This run uses the IHP SG13G2 PDK with a modified .lib file. The gates' delay, capacitance and power values were changed, so the results differ from those of the original IHP SG13G2. The other PDK files (.lef, .gds, wire RC) are unchanged.

===== src/rtl/mux_sched_rr3.sv =====
// Round-robin burst scheduler for the shared 3:1 symbol mux of the RS(15,11) decoder.
// The winning source holds the mux for one BURST_LEN-symbol burst; a dropped request aborts it.
module mux_sched_rr3 #(
    parameter int unsigned BURST_LEN = 15
) (
    input  logic       clk,
    input  logic       reset,
    input  logic [2:0] req,
    input  logic       ready,
    output logic [1:0] control,
    output logic [2:0] gnt,
    output logic [2:0] sym_ack,
    output logic       valid_out,
    output logic [3:0] sym_cnt,
    output logic       done,
    output logic       abort
);

    localparam int unsigned CNT_W = 4;
    localparam logic [CNT_W-1:0] LAST_SYM = CNT_W'(BURST_LEN - 1);

    typedef enum logic [1:0] {
        IDLE = 2'd0,
        XFER = 2'd1
    } state_t;

    state_t     state;
    logic [1:0] ptr;
    logic [1:0] win;
    logic [1:0] cand1;
    logic [1:0] cand2;
    logic       owner_req;

    // Mod-3 increment; the pointer and source indices never take the value 3.
    function automatic logic [1:0] inc3(input logic [1:0] p);
        return (p == 2'd2) ? 2'd0 : 2'(p + 2'd1);
    endfunction

    // Priority scan starting at the round-robin pointer.
    always_comb begin
        cand1 = inc3(ptr);
        cand2 = inc3(cand1);
        win   = cand2;
        if (req[ptr]) begin
            win = ptr;
        end else if (req[cand1]) begin
            win = cand1;
        end
    end

    assign owner_req = |(req & gnt);

    // A dropped owner request suppresses the acknowledge in the same cycle.
    always_comb begin
        sym_ack = 3'b000;
        if (state == XFER && owner_req && ready) begin
            sym_ack = gnt;
        end
    end

    always_ff @(posedge clk or posedge reset) begin
        if (reset) begin
            state     <= IDLE;
            control   <= 2'd0;
            gnt       <= 3'b000;
            valid_out <= 1'b0;
            sym_cnt   <= '0;
            done      <= 1'b0;
            abort     <= 1'b0;
            ptr       <= 2'd0;
        end else begin
            done  <= 1'b0;
            abort <= 1'b0;
            case (state)
                IDLE: begin
                    if (req != 3'b000) begin
                        state     <= XFER;
                        control   <= win;
                        gnt       <= 3'(3'b001 << win);
                        sym_cnt   <= '0;
                        valid_out <= 1'b1;
                    end
                end
                XFER: begin
                    if (!owner_req) begin
                        state     <= IDLE;
                        gnt       <= 3'b000;
                        valid_out <= 1'b0;
                        sym_cnt   <= '0;
                        abort     <= 1'b1;
                        ptr       <= inc3(control);
                    end else if (ready) begin
                        if (sym_cnt == LAST_SYM) begin
                            state     <= IDLE;
                            gnt       <= 3'b000;
                            valid_out <= 1'b0;
                            sym_cnt   <= '0;
                            done      <= 1'b1;
                            ptr       <= inc3(control);
                        end else begin
                            sym_cnt <= sym_cnt + 4'd1;
                        end
                    end
                end
                default: begin
                    state     <= IDLE;
                    gnt       <= 3'b000;
                    valid_out <= 1'b0;
                    sym_cnt   <= '0;
                end
            endcase
        end
    end

endmodule


===== config.mk =====
export PLATFORM = ihp-sg13g2
export DESIGN_NAME = mux_sched_rr3
export DESIGN_NICKNAME = d
export VERILOG_FILES = /design/src/rtl/mux_sched_rr3.sv
export SDC_FILE = /design/constraint.sdc
export NUM_CORES = 1
export LEC_CHECK = 0
export ABC_AREA = 1
export BUFFER_PORTS_ARGS = -buffer_cell sg13g2_buf_2
export CAP_MARGIN = 20
export CORE_AREA = 18 18 81 84
export CTS_CLUSTER_SIZE = 4
export DETAILED_ROUTE_END_ITERATION = 16
export DIE_AREA = 0 0 99 102
export HOLD_SLACK_MARGIN = 0.02
export LIB_FILES = /design/modified/sg13g2_stdcell_typ_1p20V_25C.lib
export PLACE_DENSITY = 0.62
export SYNTH_ARGS = -nofsm -noshare
export SYNTH_HDL_FRONTEND = slang
export SYNTH_SLANG_ARGS = --single-unit

===== constraint.sdc =====
create_clock -name clk -period 1.35 [get_ports clk]
set_input_delay 0.27 -clock clk [delete_from_list [all_inputs] [get_ports clk]]
set_output_delay 0.27 -clock clk [all_outputs]
set_load 0.01 [all_outputs]

===== ihp-sg13g2_excerpts/config.mk =====
# Excerpt of ihp-sg13g2/config.mk
# A value set with ?= is a default, which the design's own settings replace.
export DONT_USE_CELLS += \
sg13g2_lgcp_1 \
sg13g2_sighold \
sg13g2_slgcp_1 \
sg13g2_dfrbp_2
export IO_PLACER_V ?= Metal2
export IO_PLACER_H ?= Metal3
export MIN_ROUTING_LAYER    ?= Metal2
export MAX_ROUTING_LAYER    ?= Metal5

===== ihp-sg13g2_excerpts/tech.lef =====
# Excerpt of ihp-sg13g2/lef/sg13g2_tech.lef
LAYER Metal2
  TYPE ROUTING ;
  DIRECTION VERTICAL ;
  PITCH 0.48 ;
  WIDTH 0.20 ;
END Metal2
LAYER Metal3
  TYPE ROUTING ;
  DIRECTION HORIZONTAL ;
  PITCH 0.42 ;
  WIDTH 0.20 ;
END Metal3
LAYER Metal4
  TYPE ROUTING ;
  DIRECTION VERTICAL ;
  PITCH 0.48 ;
  WIDTH 0.20 ;
END Metal4
LAYER Metal5
  TYPE ROUTING ;
  DIRECTION HORIZONTAL ;
  PITCH 0.42 ;
  WIDTH 0.20 ;
END Metal5
# Excerpt of ihp-sg13g2/lef/sg13g2_stdcell.lef
SITE CoreSite
  CLASS CORE ;
  SIZE 0.48 BY 3.78 ;
END CoreSite

===== ihp-sg13g2_excerpts/setRC.tcl =====
# Excerpt of ihp-sg13g2/setRC.tcl
# Resistance in kohm and capacitance in pF, per um of wire. Final timing uses extracted values instead.
set_layer_rc -layer Metal2 -resistance 2.53519E-03 -capacitance 1.69121E-04
set_layer_rc -layer Metal3 -resistance 1.54329E-03 -capacitance 1.82832E-04
set_layer_rc -layer Metal4 -resistance 6.31424E-04 -capacitance 1.66454E-04
set_layer_rc -layer Metal5 -resistance 6.84051E-04 -capacitance 8.57431E-05
set_wire_rc -signal -resistance 2.07259E-03 -capacitance 1.73072E-04
set_wire_rc -clock -resistance 2.48603E-03 -capacitance 1.44812E-04

===== ihp-sg13g2_excerpts/modified/cells.lib =====
/* Modified .lib (not the original IHP SG13G2 values) */
/* Excerpt of the modified library that the flow read. Cells: for some kinds of gate, the type with
   the most total area after synthesis of run 1. Some cells of the worst setup path after layout of
   run 1 are included. Some of that path's arcs have their delay table, with only the index points
   near the path's slews and loads. The other tables are samples, cut to their first index points.
   Other cells, attributes and tables are omitted. */
/* /design/modified/sg13g2_stdcell_typ_1p20V_25C.lib (modified) */
library (sg13g2_stdcell_typ_1p20V_25C) {
  delay_model : table_lookup;
  capacitive_load_unit (1,pf);
  leakage_power_unit : "1pW";
  time_unit : "1ns";
  voltage_unit : "1V";
  input_threshold_pct_fall : 50;
  input_threshold_pct_rise : 50;
  nom_voltage : 1.2;
  output_threshold_pct_fall : 50;
  output_threshold_pct_rise : 50;
  slew_lower_threshold_pct_fall : 20;
  slew_lower_threshold_pct_rise : 20;
  slew_upper_threshold_pct_fall : 80;
  slew_upper_threshold_pct_rise : 80;
  power_lut_template (POWER_7x7ds1) {
    variable_1 : input_transition_time;
    variable_2 : total_output_net_capacitance;
  }
  lu_table_template (TIMING_DELAY_7x7ds1) {
    variable_1 : input_net_transition;
    variable_2 : total_output_net_capacitance;
  }
  power_lut_template (passive_POWER_7x1ds1) {
    variable_1 : input_transition_time;
  }
  cell (sg13g2_a21oi_1) {
    area : 9.072;
    cell_leakage_power : 178.584;
    pin (Y) {
      direction : "output";
      function : "!((A1*A2)+B1)";
      max_capacitance : 0.3;
      timing () {
        related_pin : "A1";
        timing_sense : negative_unate;
        timing_type : combinational;
        cell_rise (TIMING_DELAY_7x7ds1) {
          index_1 ("0.0186, 0.0966, 0.174");
          index_2 ("0.001, 0.0234, 0.039");
          values ( \
            "0.0839693, 0.319878, 0.481037", \
            "0.13004, 0.37798, 0.539898", \
            "0.155259, 0.426829, 0.590807" \
          );
        }
      }
    }
    pin (A1) {
      direction : "input";
      capacitance : 0.00259197;
    }
    pin (A2) {
      direction : "input";
      capacitance : 0.00262256;
    }
    pin (B1) {
      direction : "input";
      capacitance : 0.00247533;
    }
  }
  cell (sg13g2_buf_1) {
    area : 7.2576;
    pin (X) {
      direction : "output";
      function : "A";
      max_capacitance : 0.3;
      timing () {
        related_pin : "A";
        timing_sense : positive_unate;
        timing_type : combinational;
        cell_fall (TIMING_DELAY_7x7ds1) {
          index_1 ("0.0186, 0.0966");
          index_2 ("0.001, 0.0234");
          values ( \
            "0.0579681, 0.11868", \
            "0.0940294, 0.15635" \
          );
        }
      }
    }
    pin (A) {
      direction : "input";
      capacitance : 0.00255763;
    }
  }
  cell (sg13g2_dfrbpq_1) {
    area : 48.9888;
    cell_leakage_power : 750.459;
    pin (Q) {
      direction : "output";
      function : "IQ";
      max_capacitance : 0.3;
    }
    pin (CLK) {
      direction : "input";
      capacitance : 0.00249271;
      internal_power () {
        rise_power (passive_POWER_7x1ds1) {
          index_1 ("0.0186, 0.0966, 0.174");
          values ( \
            "0.00950025, 0.00916803, 0.00919073" \
          );
        }
      }
    }
    pin (D) {
      direction : "input";
      capacitance : 0.00127766;
    }
    pin (RESET_B) {
      direction : "input";
      capacitance : 0.00457799;
    }
    ff (IQ,IQN) {
      clear : "RESET_B'";
      clocked_on : "CLK";
      next_state : "D";
    }
  }
  cell (sg13g2_dfrbpq_2) {
    area : 50.8032;
    pin (Q) {
      direction : "output";
      function : "IQ";
      max_capacitance : 0.6;
      timing () {
        related_pin : "CLK";
        timing_sense : non_unate;
        timing_type : rising_edge;
        cell_fall (TIMING_DELAY_7x7ds1) {
          index_1 ("0.0186, 0.0966");
          index_2 ("0.001, 0.0468");
          values ( \
            "0.313576, 0.430838", \
            "0.384221, 0.501347" \
          );
        }
      }
    }
    pin (CLK) {
      direction : "input";
      capacitance : 0.00250115;
    }
    pin (D) {
      direction : "input";
      capacitance : 0.00128095;
    }
    pin (RESET_B) {
      direction : "input";
      capacitance : 0.00461765;
    }
    ff (IQ,IQN) {
      clear : "RESET_B'";
      clocked_on : "CLK";
      next_state : "D";
    }
  }
  cell (sg13g2_inv_1) {
    area : 5.4432;
    cell_leakage_power : 97.0249;
    pin (Y) {
      direction : "output";
      function : "!(A)";
      max_capacitance : 0.3;
      timing () {
        related_pin : "A";
        timing_sense : negative_unate;
        timing_type : combinational;
        cell_rise (TIMING_DELAY_7x7ds1) {
          index_1 ("0.0186, 0.0966");
          index_2 ("0.001, 0.0234");
          values ( \
            "0.0226212, 0.0933866", \
            "0.0438167, 0.140117" \
          );
        }
      }
      internal_power () {
        related_pin : "A";
        rise_power (POWER_7x7ds1) {
          index_1 ("0.0186, 0.0966, 0.174");
          index_2 ("0.001, 0.0234");
          values ( \
            "0.0013969, 0.00179633", \
            "0.00139649, 0.00157398", \
            "0.00156529, 0.00152274" \
          );
        }
      }
    }
    pin (A) {
      direction : "input";
      capacitance : 0.0030395;
    }
  }
  cell (sg13g2_nand2_1) {
    area : 7.2576;
    cell_leakage_power : 69.0588;
    pin (Y) {
      direction : "output";
      function : "!(A*B)";
      max_capacitance : 0.3;
      timing () {
        related_pin : "A";
        timing_sense : negative_unate;
        timing_type : combinational;
        cell_rise (TIMING_DELAY_7x7ds1) {
          index_1 ("0.0186, 0.0966");
          index_2 ("0.001, 0.0234");
          values ( \
            "0.0422555, 0.16156", \
            "0.0812924, 0.240894" \
          );
        }
      }
    }
    pin (A) {
      direction : "input";
      capacitance : 0.00253962;
    }
    pin (B) {
      direction : "input";
      capacitance : 0.00262075;
    }
  }
  cell (sg13g2_nor2_1) {
    area : 7.2576;
    cell_leakage_power : 100.337;
    pin (Y) {
      direction : "output";
      function : "!(A+B)";
      max_capacitance : 0.3;
      internal_power () {
        related_pin : "B";
        rise_power (POWER_7x7ds1) {
          index_1 ("0.0186, 0.0966, 0.174");
          index_2 ("0.001, 0.0234");
          values ( \
            "0.00261938, 0.0031093", \
            "0.00252156, 0.00281228", \
            "0.00270225, 0.00278635" \
          );
        }
      }
    }
    pin (A) {
      direction : "input";
      capacitance : 0.00258458;
    }
    pin (B) {
      direction : "input";
      capacitance : 0.0024812;
    }
  }
  cell (sg13g2_nor2_2) {
    area : 10.8864;
    pin (Y) {
      direction : "output";
      function : "!(A+B)";
      max_capacitance : 0.3;
      timing () {
        related_pin : "A";
        timing_sense : negative_unate;
        timing_type : combinational;
        cell_fall (TIMING_DELAY_7x7ds1) {
          index_1 ("0.174, 0.3294");
          index_2 ("0.0234, 0.039, 0.0648");
          values ( \
            "0.129371, 0.15885, 0.199767", \
            "0.173381, 0.212475, 0.265858" \
          );
        }
      }
      timing () {
        related_pin : "B";
        timing_sense : negative_unate;
        timing_type : combinational;
        cell_fall (TIMING_DELAY_7x7ds1) {
          index_1 ("0.0186, 0.0966");
          index_2 ("0.001, 0.0234");
          values ( \
            "0.0213377, 0.0514192", \
            "0.041724, 0.0940138" \
          );
        }
      }
    }
    pin (A) {
      direction : "input";
      capacitance : 0.00493282;
    }
    pin (B) {
      direction : "input";
      capacitance : 0.00476367;
    }
  }
  cell (sg13g2_nor4_2) {
    area : 21.7728;
    pin (Y) {
      direction : "output";
      function : "!(A+B+C+D)";
      max_capacitance : 0.6;
      timing () {
        related_pin : "A";
        timing_sense : negative_unate;
        timing_type : combinational;
        cell_rise (TIMING_DELAY_7x7ds1) {
          index_1 ("0.0186, 0.0966, 0.174");
          index_2 ("0.001, 0.0468");
          values ( \
            "0.1201, 0.417003", \
            "0.147593, 0.44509", \
            "0.165579, 0.466186" \
          );
        }
      }
    }
    pin (A) {
      direction : "input";
      capacitance : 0.00489505;
    }
    pin (B) {
      direction : "input";
      capacitance : 0.00485959;
    }
    pin (C) {
      direction : "input";
      capacitance : 0.00482125;
    }
    pin (D) {
      direction : "input";
      capacitance : 0.00470387;
    }
  }
  cell (sg13g2_xnor2_1) {
    area : 14.5152;
    cell_leakage_power : 229.825;
    pin (Y) {
      direction : "output";
      function : "!(A^B)";
      max_capacitance : 0.3;
      timing () {
        related_pin : "A";
        timing_sense : non_unate;
        timing_type : combinational;
        cell_rise (TIMING_DELAY_7x7ds1) {
          index_1 ("0.0186, 0.0966");
          index_2 ("0.001, 0.0234");
          values ( \
            "0.097369, 0.333683", \
            "0.146669, 0.391264" \
          );
        }
      }
    }
    pin (A) {
      direction : "input";
      capacitance : 0.00657749;
    }
    pin (B) {
      direction : "input";
      capacitance : 0.00595332;
    }
  }
}

The following results are with the modified .lib, not the original.
# The excerpt's cells in the synthesized netlist of run 1
[synth_cells_by_type]
columns = ["cell_type", "count", "area_um2"]
rows = [
  ["dfrbpq_1", 14, 685.8],
  ["nor2_1", 46, 333.8],
  ["inv_1", 31, 168.7],
  ["nor2_2", 5, 54.4],
  ["a21oi_1", 3, 27.2],
  ["nor4_2", 1, 21.8],
  ["xnor2_1", 1, 14.5],
  ["nand2_1", 1, 7.3],
  ["types not in the excerpt (7)", 28, 275.8],
  ["all cells", 130, 1589.4],
]

# Cell delays on the worst setup path of the routed design of run 1
# With extracted wires. A load is pins plus wire; the timer also models wire resistance, so a delay can differ from the table's value at that load.
[layout_path_start]
kind = "reg-to-reg"
launch_clk_at_ns = 0.1919
[layout_arcs]
columns = ["cell_type", "arc", "edges", "input_wire_delay_ns", "in_slew_ns", "output_load_pF", "arc_delay_ns"]
rows = [
  ["dfrbpq_2", "CLK to Q", "rise to fall", 0.0000, 0.0802, 0.0279, 0.4382],
  ["inv_8", "A to Y", "fall to rise", 0.0002, 0.1037, 0.0093, 0.0386],
  ["nor2_2", "B to Y", "rise to fall", 0.0001, 0.0301, 0.0116, 0.0400],
  ["buf_1", "A to X", "fall to fall", 0.0001, 0.0324, 0.0080, 0.0835],
  ["nor4_2", "A to Y", "fall to rise", 0.0001, 0.0376, 0.0129, 0.2039],
  ["nor2_2", "A to Y", "rise to fall", 0.0001, 0.1772, 0.0255, 0.1343],
  ["buf_1", "A to X", "fall to fall", 0.0001, 0.0879, 0.0075, 0.1080],
  ["nor3_2", "C to Y", "fall to rise", 0.0001, 0.0374, 0.0072, 0.0866],
  ["nor2_1", "A to Y", "rise to fall", 0.0001, 0.0888, 0.0044, 0.0640],
  ["inv_1", "A to Y", "fall to rise", 0.0000, 0.0402, 0.0020, 0.0320],
]
[layout_capture]
t_arrival_ns = 1.4221
required_ns = 1.3448
slack_ns = -0.0774

The following results are with the modified .lib, not the original.
==> run_results.csv, run 1 <==
group,metric,value,unit
sta,worst_pin_slew,0.184,ns
synth,syn_inst,130,
drt,highest_layer,"Metal4",
drt,vias_per_cell,4.81,
grt,track_usage,4.43,%
clock_network,cts_buffers,3,
drt,wl,3090,um
layout,multiInputGateArea,742,um^2
grt,grt-ovfl-total,0,
floorplan,coreArea,4010,um^2
synth,avgSynthCellArea,12.2,um^2
drt,dr_wl_metal4,63,um
sta,setup_viol,10,
clock_network,cts-htree-levels,1,
drt,drt_iter0_markers,27,
flow_run,maxCapViolations,0,
power,vdd_drop_max,6.80,mV
floorplan,start_util,39.6,%
sta,worst_clock_skew,0.000996,ns
critical_path,crit_chain,"inv_8, nor2_2, buf_1, nor4_2, nor2_2, buf_1, nor3_2, nor2_1, inv_1",
sta,maxClockFrequency,0.701,GHz
layout,fillers,247,
placement,io_buffers,20,
placement,dpl-instance-area,1820,um^2
floorplan,placementRows,17,
critical_path,critPathKind,"flip-flop to flip-flop",
synth,yosys_register_bits,14,
synth,seq_area_frac_synth,43.2,%
floorplan,dieArea,10100,um^2
sta,relSlewSlack,92.7,%
critical_path,path_buf_inv,4,
sta,drv_fanout,0,
drt,drc,0,
synth,synth_top_area_share,43.2,%
power,p_total,1.53,mW
synth,synthesis.area,1590,um^2
drt,wl_metal2,1690,um
floorplan,io-pin-count,21,
clock_network,clkTransAtPathRegs,0.08,ns
layout,layout_common_cells,"nor2_1, inv_1, buf_2",
layout,final_common_cell,"nor2_1",
clock_network,root_buffer,"buf_2",
sta,worst_slack,-0.0774,ns
min_path,hp-class,"primary input to flip-flop",
floorplan,die_w,99,um
grt,grt_pass1_vias,872,
power,powerDensity,739,nW/um^2
outcome,outcome,"finished with violations",
drt,wire_per_inst,17.7,um
layout,drive_above_1_share,38.3,%
drt,drtAntennaViolNets,0,
floorplan,fp.dieH,102,um
drt,dr_wl_metal3,1330,um
layout,finalInstanceArea,2070,um^2
clock_network,cts_tree,"built",
critical_path,crit_path_max_fanout,6,
layout,area_growth_syn_to_layout,30.3,%
layout,nets,183,
synth,synth_top_cell_by_area,"dfrbpq_1",
grt,grt_max_degree,9,
drt,num_vias,842,
sta,rsz0062_at_grt,"yes",
critical_path,cp.arrival,1.42,ns
clock_network,clk_latency,0.19,ns
clock_network,cts_hold_buf,0,
clock_network,clkSinkCount,14,
floorplan,tapCellCount,0,
sta,final-hold-violation-count,0,
critical_path,slowest_stage,"dfrbpq_2",
layout,n_antenna_cell,0,
grt,antenna_found_initial,0,
synth,synth.area.top_cells,"dfrbpq_1, nor2_1, inv_1",
critical_path,cp_top_family,"simple AND/OR/NAND/NOR gates",
synth,synth_cell_types,15,
clock_network,cts.path.max_buffers,2,
synth,syn-num-nets,136,
placement,hpwl,2310,um
sta,layout_worst_path_cycle_share,106,%
layout,ff_latch_area,699,um^2
critical_path,max_stage_delay,0.44,ns
grt,grt_pass1_wl,4970,um
critical_path,start_kind,"flip-flop",
synth,synth_warnings,1,
sta,fin_crit,1.43,ns
sta,drv_slew,0,
placement,gp_congestion,0.470,
outcome,violations,"setup timing",
critical_path,crit_path_end_kind,"flip-flop",
drt,dr.pass1.iters,4,
power,p_leak,195,nW
critical_path,worstPathRequired,1.34,ns
## what timing repair did
item | in CTS | in global routing
gates resized for setup | 14 | 14
setup endpoints to repair | 9 | 15
pin swaps | 3 | 6
setup buffers | 9 | 7
## flip-flops by register name, indices dropped and copies added, names as in the netlist
| register | cells |
|---|---|
| valid_out | 1 |
| abort | 1 |
| done | 1 |
| sym_cnt | 4 |
| control | 2 |
| ptr | 2 |
| gnt | 3 |
## power by group
group	switching (mW)	internal (mW)
Clock	0.0793	0.0353
Combinational	0.395	0.311
Sequential	0.0636	0.645
Total	0.538	0.991
## layout make-up
class                      count  share of cell area [%]
multi-input combinational     78                    35.8
sequential                    14                    33.7
timing repair buffer          42                    17.2
inverter                      38                    11.9
clock buffer                   3                    1.31
## cell families (layout without fill, tap and decap cells)
kind of cell	after synthesis	count (layout)	share of synthesized area, %
buf+inv	38	83	15.0
xor+xnor	1	1	0.913
flops	14	14	43.2
compound gates	3	3	1.71
simple gates	74	74	39.3
## final timing paths
kind	start	endpoint	slack, ns	depth (start not counted)
setup reg to reg	gnt[1]	sym_cnt[1]	-0.08	9
hold / removal	ready	done	0.45	5
min in group asynchronous	reset	valid_out	0.55	2
hold reg to reg	control[1]	control[1]	0.61	2
max in group asynchronous	reset	done	0.61	3
setup / recovery	gnt[1]	sym_cnt[1]	-0.08	9
## Yosys cell counts
| library cell | number |
|---|---|
| inv_2 | 4 |
| nor2_1 | 46 |
| xnor2_1 | 1 |
| nand2_1 | 1 |
| nor3_2 | 2 |
| nor4_1 | 1 |
| nor2_2 | 5 |
| a21oi_1 | 3 |
| inv_8 | 1 |
| inv_1 | 31 |
| inv_4 | 2 |
| dfrbpq_1 | 14 |
| nor2b_1 | 5 |
| nor4_2 | 1 |
| nor3_1 | 13 |
## worst min-delay path, stage by stage
cell and delay [ns]:
buf_2 0.06, nor2b_2 0.09, nor2b_2 0.10, inv_4 0.04, nor2_1 0.03
## metrics by stage
step	TNS [ns]	hold slack (ns)	std cells	setup slack [ns]	utilization, %
after CTS	-0.0352	0.391	168	-0.00983	49.0
after floorplan	0	0.480	130	0.118	-
after global routing	-1.26	0.458	175	-0.138	51.6
after global placement	-0.0472	0.524	156	-0.0240	45.4
final	-0.375	0.448	175	-0.0774	51.6
after detailed placement	-0.126	0.534	156	-0.0718	45.4
## per-layer routing
metal	vias to the layer above	global-route usage (%)
Metal1	481	-
Metal2	351	11.1
Metal4	0	0
Metal5	-	0
Metal3	10	6.99
Power figures use the tool's default switching activity.
==> run 2, diff against run 1 <==
--- a/config.mk
+++ b/config.mk
@@ -14,7 +14,7 @@
 export DIE_AREA = 0 0 99 102
 export HOLD_SLACK_MARGIN = 0.02
 export LIB_FILES = /design/modified/sg13g2_stdcell_typ_1p20V_25C.lib
-export PLACE_DENSITY = 0.62
+export PLACE_DENSITY = 0.66
 export SYNTH_ARGS = -nofsm -noshare
 export SYNTH_HDL_FRONTEND = slang
 export SYNTH_SLANG_ARGS = --single-unit
The following results are with the modified .lib, not the original.
==> run_results.csv, run 2 (same netlist as run 1, synthesis figures left out) <==
group,metric,value,unit
flow_run,maxCapViolations,0,
clock_network,clkSinkCount,14,
floorplan,die_w,99,um
placement,dpl-instance-area,1840,um^2
critical_path,crit_path_max_fanout,6,
sta,final-hold-violation-count,0,
drt,drc,0,
layout,fin_cells,174,
sta,maxClockFrequency,0.741,GHz
layout,finalInstanceArea,2080,um^2
layout,top_regs,"sym_cnt (4), gnt (3)",
clock_network,clk_latency,0.19,ns
clock_network,cts_hold_buf,0,
sta,drv_fanout,0,
power,pwr-share-seq,46.3,%
placement,hpwl,2430,um
critical_path,cpMostUsedCell,"nor2_2",
power,p_comb_share,46.6,%
critical_path,worstPathRequired,1.34,ns
sta,relSlewSlack,91.3,%
sta,rsz0062_at_grt,"yes",
layout,layout_common_cells,"nor2_1, inv_1, buf_2",
power,intPower,985,uW
sta,fin_crit,1.35,ns
critical_path,ff2ff_setup_slack,0.0005,ns
critical_path,rr_endpoint,"valid_out",
layout,nets,182,
drt,wire_per_inst,17.7,um
critical_path,slowest_stage,"dfrbpq_2",
critical_path,crit_path_end_kind,"flip-flop",
critical_path,ff2ff_path_depth,8,
floorplan,tapCellCount,0,
critical_path,start_kind,"flip-flop",
sta,drv_slew,0,
critical_path,rr_startpoint,"gnt[1]",
outcome,outcome,"complete, no violations",
grt,grt-ovfl-total,0,
power,p_clk_share,7.1,%
min_path,whs_endpoint,"abort",
layout,regMostFlops,"sym_cnt",
power,swShare,35.7,%
grt,grt_max_degree,9,
clock_network,cts-htree-levels,1,
grt,grt_pass1_vias,877,
floorplan,placementRows,17,
sta,worst_pin_slew,0.219,ns
placement,io_buffers,20,
critical_path,critPathKind,"flip-flop to flip-flop",
min_path,worstHoldStart,"req[0]",
layout,final_util,51.9,%
drt,wl,3090,um
clock_network,clkTransAtPathRegs,0.07,ns
grt,grt_pass1_wl,4980,um
placement,dp.cells,160,
drt,num_vias,845,
critical_path,crit_chain,"inv_8, nor2_2, nor4_2, nor2_2, nor2_2, nor2_1, nor2_1, inv_1",
floorplan,fp.dieH,102,um
grt,antenna_found_initial,0,
layout,n_antenna_cell,0,
sta,setup_viol,0,
power,power_switching,546,uW
min_path,hp-class,"primary input to flip-flop",
drt,dr.pass1.iters,4,
floorplan,start_util,39.6,%
layout,largest_reg_flops,4,
sta,worst_clock_skew,0.00740,ns
min_path,hold_depth,4,
layout,drive_above_1_share,43.1,%
drt,wl_metal2,1790,um
clock_network,root_buffer,"buf_2",
clock_network,cts_buffers,3,
power,p_leak,188,nW
drt,dr_wl_metal3,1260,um
layout,final_common_cell,"nor2_1",
floorplan,io-pin-count,21,
layout,area_growth_syn_to_layout,30.9,%
floorplan,dieArea,10100,um^2
drt,drt_iter0_markers,36,
drt,drtAntennaViolNets,0,
clock_network,cts.path.max_buffers,2,
sta,layout_worst_path_cycle_share,100,%
placement,gp_congestion,0.469,
drt,vias_per_cell,4.86,
power,powerDensity,736,nW/um^2
clock_network,cts_tree,"built",
drt,dr_wl_metal4,34,um
grt,track_usage,4.40,%
floorplan,coreArea,4010,um^2
critical_path,cp.arrival,1.34,ns
power,vdd_drop_max,5.21,mV
critical_path,max_stage_delay,0.43,ns
-- run 2: cell count changes in the layout (fill, tap and decap cells not counted) --
cell and delta:
inv_1 -1, inv_2 +2, nor3_1 -1, dfrbpq_1 -1, nor2_2 +7, dfrbpq_2 +1
inv_4 -1, nor3_2 +1, nor2_1 -7, buf_1 +1, buf_4 -2
-- run 2: worst max-delay path, delay by kind of cell, from the launching register on --
family / cells / cell delay (ns)
buffers and inverters: 2 / 0.08
DFF: 1 / 0.43
and+or+nand+nor: 6 / 0.64
-- run 2: power by group through the flow --
stage	combinational, mW	sequential [mW]	clock (mW)
floorplan	0.374	0.723	0
global placement	0.574	0.702	0
detailed placement	0.589	0.710	0
CTS	0.637	0.700	0.114
global route	0.804	0.718	0.131
finish	0.713	0.709	0.109
-- run 2: worst max-delay path by stage --
| stage | cells past startpoint | endpoint | from |
|---|---|---|---|
| floorplan | 9 | gnt[0] | sym_cnt[2] |
| global placement | 8 | valid_out | gnt[1] |
| detailed placement | 8 | valid_out | gnt[1] |
| CTS | 7 | sym_ack[1] | gnt[1] |
| global route | 8 | valid_out | gnt[1] |
| finish | 8 | valid_out | gnt[1] |
-- run 2: area by class of cell --
type	count	area [um^2]
timing repair buffer	41	334
inverter	38	245
multi-input combinational	78	775
sequential	14	700
fill	260	1930
clock buffer	3	27.2
-- run 2: through the flow --
stage | total power [mW] | hold WS (ns) | setup slack [ns] | setup TNS (ns)
final | 1.53 | 0.425 | 0.000524 | 0
after global routing | 1.65 | 0.426 | -0.110 | -0.861
after CTS | 1.45 | 0.409 | -0.00358 | -0.00866
after detailed placement | 1.30 | 0.578 | 0.000379 | 0
after global placement | 1.28 | 0.569 | 0.0471 | 0
after floorplan | 1.10 | 0.480 | 0.118 | 0
-- run 2: repair_timing --
| item | in CTS | in global routing |
|---|---|---|
| gates cloned | 0 | 0 |
| gates resized for setup | 10 | 27 |
| pin swaps | 2 | 4 |
| endpoints found under the setup margin | 8 | 15 |
| setup buffers | 6 | 5 |
| endpoints found under the hold margin | 0 | 0 |
-- run 2: metal layers --
layer	part of all wire, %	global-route usage [%]	up-vias
Metal5	0	0	-
Metal1	-	-	478
Metal3	41	6.91	6
Metal4	1.1	0	0
Metal2	58	11.1	361
==> run 3, diff against run 2 <==
--- a/config.mk
+++ b/config.mk
@@ -8,13 +8,14 @@
 export ABC_AREA = 1
 export BUFFER_PORTS_ARGS = -buffer_cell sg13g2_buf_2
 export CAP_MARGIN = 20
-export CORE_AREA = 18 18 81 84
+export CELL_PAD_IN_SITES_DETAIL_PLACEMENT = 0
+export CELL_PAD_IN_SITES_GLOBAL_PLACEMENT = 1
+export CORE_UTILIZATION = 40
 export CTS_CLUSTER_SIZE = 4
 export DETAILED_ROUTE_END_ITERATION = 16
-export DIE_AREA = 0 0 99 102
 export HOLD_SLACK_MARGIN = 0.02
 export LIB_FILES = /design/modified/sg13g2_stdcell_typ_1p20V_25C.lib
-export PLACE_DENSITY = 0.66
+export PLACE_DENSITY = 0.82
 export SYNTH_ARGS = -nofsm -noshare
 export SYNTH_HDL_FRONTEND = slang
 export SYNTH_SLANG_ARGS = --single-unit
The following results are with the modified .lib, not the original.
==> run_results.csv, run 3 (same netlist as run 1, synthesis figures left out) <==
group,metric,value,unit
critical_path,start_kind,"flip-flop",
sta,final-hold-violation-count,0,
floorplan,tapCellCount,0,
drt,drc,0,
floorplan,dieArea,9610,um^2
critical_path,crit_path_max_fanout,4,
clock_network,clkTransAtPathRegs,0.07,ns
layout,area_growth_syn_to_layout,37.2,%
drt,vias_per_cell,4.95,
clock_network,cts_hold_buf,0,
placement,hpwl,2340,um
floorplan,coreArea,3770,um^2
flow_run,maxCapViolations,0,
placement,io_buffers,20,
drt,dr_wl_metal4,94,um
placement,dp.cells,156,
layout,regMostFlops,"sym_cnt",
floorplan,die_w,98.0,um
drt,num_vias,857,
power,vdd_drop_max,6.43,mV
drt,wl_metal2,1880,um
placement,place_ws,-0.103,ns
sta,maxClockFrequency,0.737,GHz
layout,nets,181,
sta,relSlewSlack,92.1,%
drt,drt_iter0_markers,62,
drt,dr_wl_metal3,1250,um
floorplan,fp.dieH,98.0,um
critical_path,crit_path_end_kind,"output pin",
sta,drv_slew,0,
layout,fin_cells,173,
floorplan,placementRows,16,
power,p_leak,165,nW
floorplan,io-pin-count,21,
grt,grt-ovfl-total,0,
placement,gp_congestion,0.458,
layout,largest_reg_flops,4,
critical_path,cp.arrival,1.09,ns
grt,antenna_found_initial,0,
layout,top_regs,"sym_cnt (4), gnt (3)",
clock_network,cts_buffers,3,
layout,layout_common_cells,"nor2_1, buf_2, nor2_2, inv_1, buf_1",
outcome,outcome,"finished with violations",
clock_network,cts.path.max_buffers,2,
clock_network,cts_tree,"built",
sta,drv_fanout,0,
sta,tns,-0.0140,ns
sta,worst_slack,-0.00702,ns
grt,grt_pass1_vias,797,
min_path,hp-class,"primary input to flip-flop",
sta,worst_pin_slew,0.197,ns
clock_network,root_buffer,"buf_2",
layout,n_antenna_cell,0,
grt,track_usage,4.32,%
power,powerDensity,753,nW/um^2
drt,drtAntennaViolNets,0,
sta,setup_viol,2,
critical_path,worstPathRequired,1.08,ns
sta,worst_clock_skew,0.00612,ns
clock_network,clk_latency,0.19,ns
layout,drive_above_1_share,53.8,%
clock_network,cts-htree-levels,1,
critical_path,critPathKind,"flip-flop to output pin",
sta,rsz0062_at_grt,"yes",
floorplan,start_util,42.1,%
outcome,violations,"setup timing",
sta,fin_crit,1.36,ns
sta,layout_worst_path_cycle_share,101,%
drt,wl,3220,um
clock_network,clkSinkCount,14,
drt,dr.pass1.iters,4,
grt,grt_pass1_wl,4540,um
layout,final_common_cell,"nor2_1",
drt,wire_per_inst,18.6,um
grt,grt_max_degree,9,
run 3: cell count changes in the layout (fill, tap and decap cells not counted), sizes merged:
cell	delta
buf	-1
run 3: through the flow:
step | hold WS (ns) | power (mW) | cell area [um^2] | util, %
after global placement | 0.525 | 1.27 | 1820 | 48.3
after floorplan | 0.480 | 1.10 | 1590 | -
after detailed placement | 0.531 | 1.29 | 1820 | 48.3
after global routing | 0.415 | 1.77 | 2180 | 57.8
final | 0.417 | 1.64 | 2180 | 57.8
after CTS | 0.409 | 1.44 | 1930 | 51.1
run 3: per-layer routing:
| metal | vias to the layer above | global-route usage (%) | part of all wire, % |
|---|---|---|---|
| Metal1 | 476 | - | - |
| Metal2 | 359 | 11.1 | 58 |
| Metal3 | 22 | 6.73 | 39 |
| Metal4 | 0 | 0 | 2.9 |
| Metal5 | - | 0 | 0 |
run 3: power breakdown:
part           switching (mW)  internal (mW)
logic                   0.453          0.362
registers              0.0746          0.646
clock network          0.0719         0.0352
run 3: critical path: stages, from the launching register on:
cell	delay, ns
dfrbpq_2	0.45
inv_8	0.04
nor2_2	0.07
nor3_2	0.05
nor2b_2	0.08
inv_4	0.05
nor2_2	0.05
buf_2	0.10
run 3: area by class of cell:
cell class / count / area [um^2]
Inverter: 38 / 267
Sequential cell: 14 / 699
Timing Repair Buffer: 40 / 356
Clock buffer: 3 / 27.2
Multi-Input combinational cell: 78 / 833
Fill cell: 215 / 1590
run 3: worst paths after layout:
check	cells past startpoint	endpoint	start	slack, ns
hold reg to reg	2	abort	valid_out	0.58
setup reg to reg	10	gnt[1]	ptr[1]	-0.007
min in group asynchronous	2	sym_cnt[1]	reset	0.57
max in group asynchronous	3	gnt[0]	reset	0.59
hold / removal	4	abort	req[0]	0.42
setup / recovery	7	sym_ack[2]	gnt[1]	-0.007
run 3: timing repair:
item                       4_1_cts  5_1_grt
setup endpoints to repair       10       15
resized for setup               16       41
setup buffers                    4       10
pin swaps                        2       13
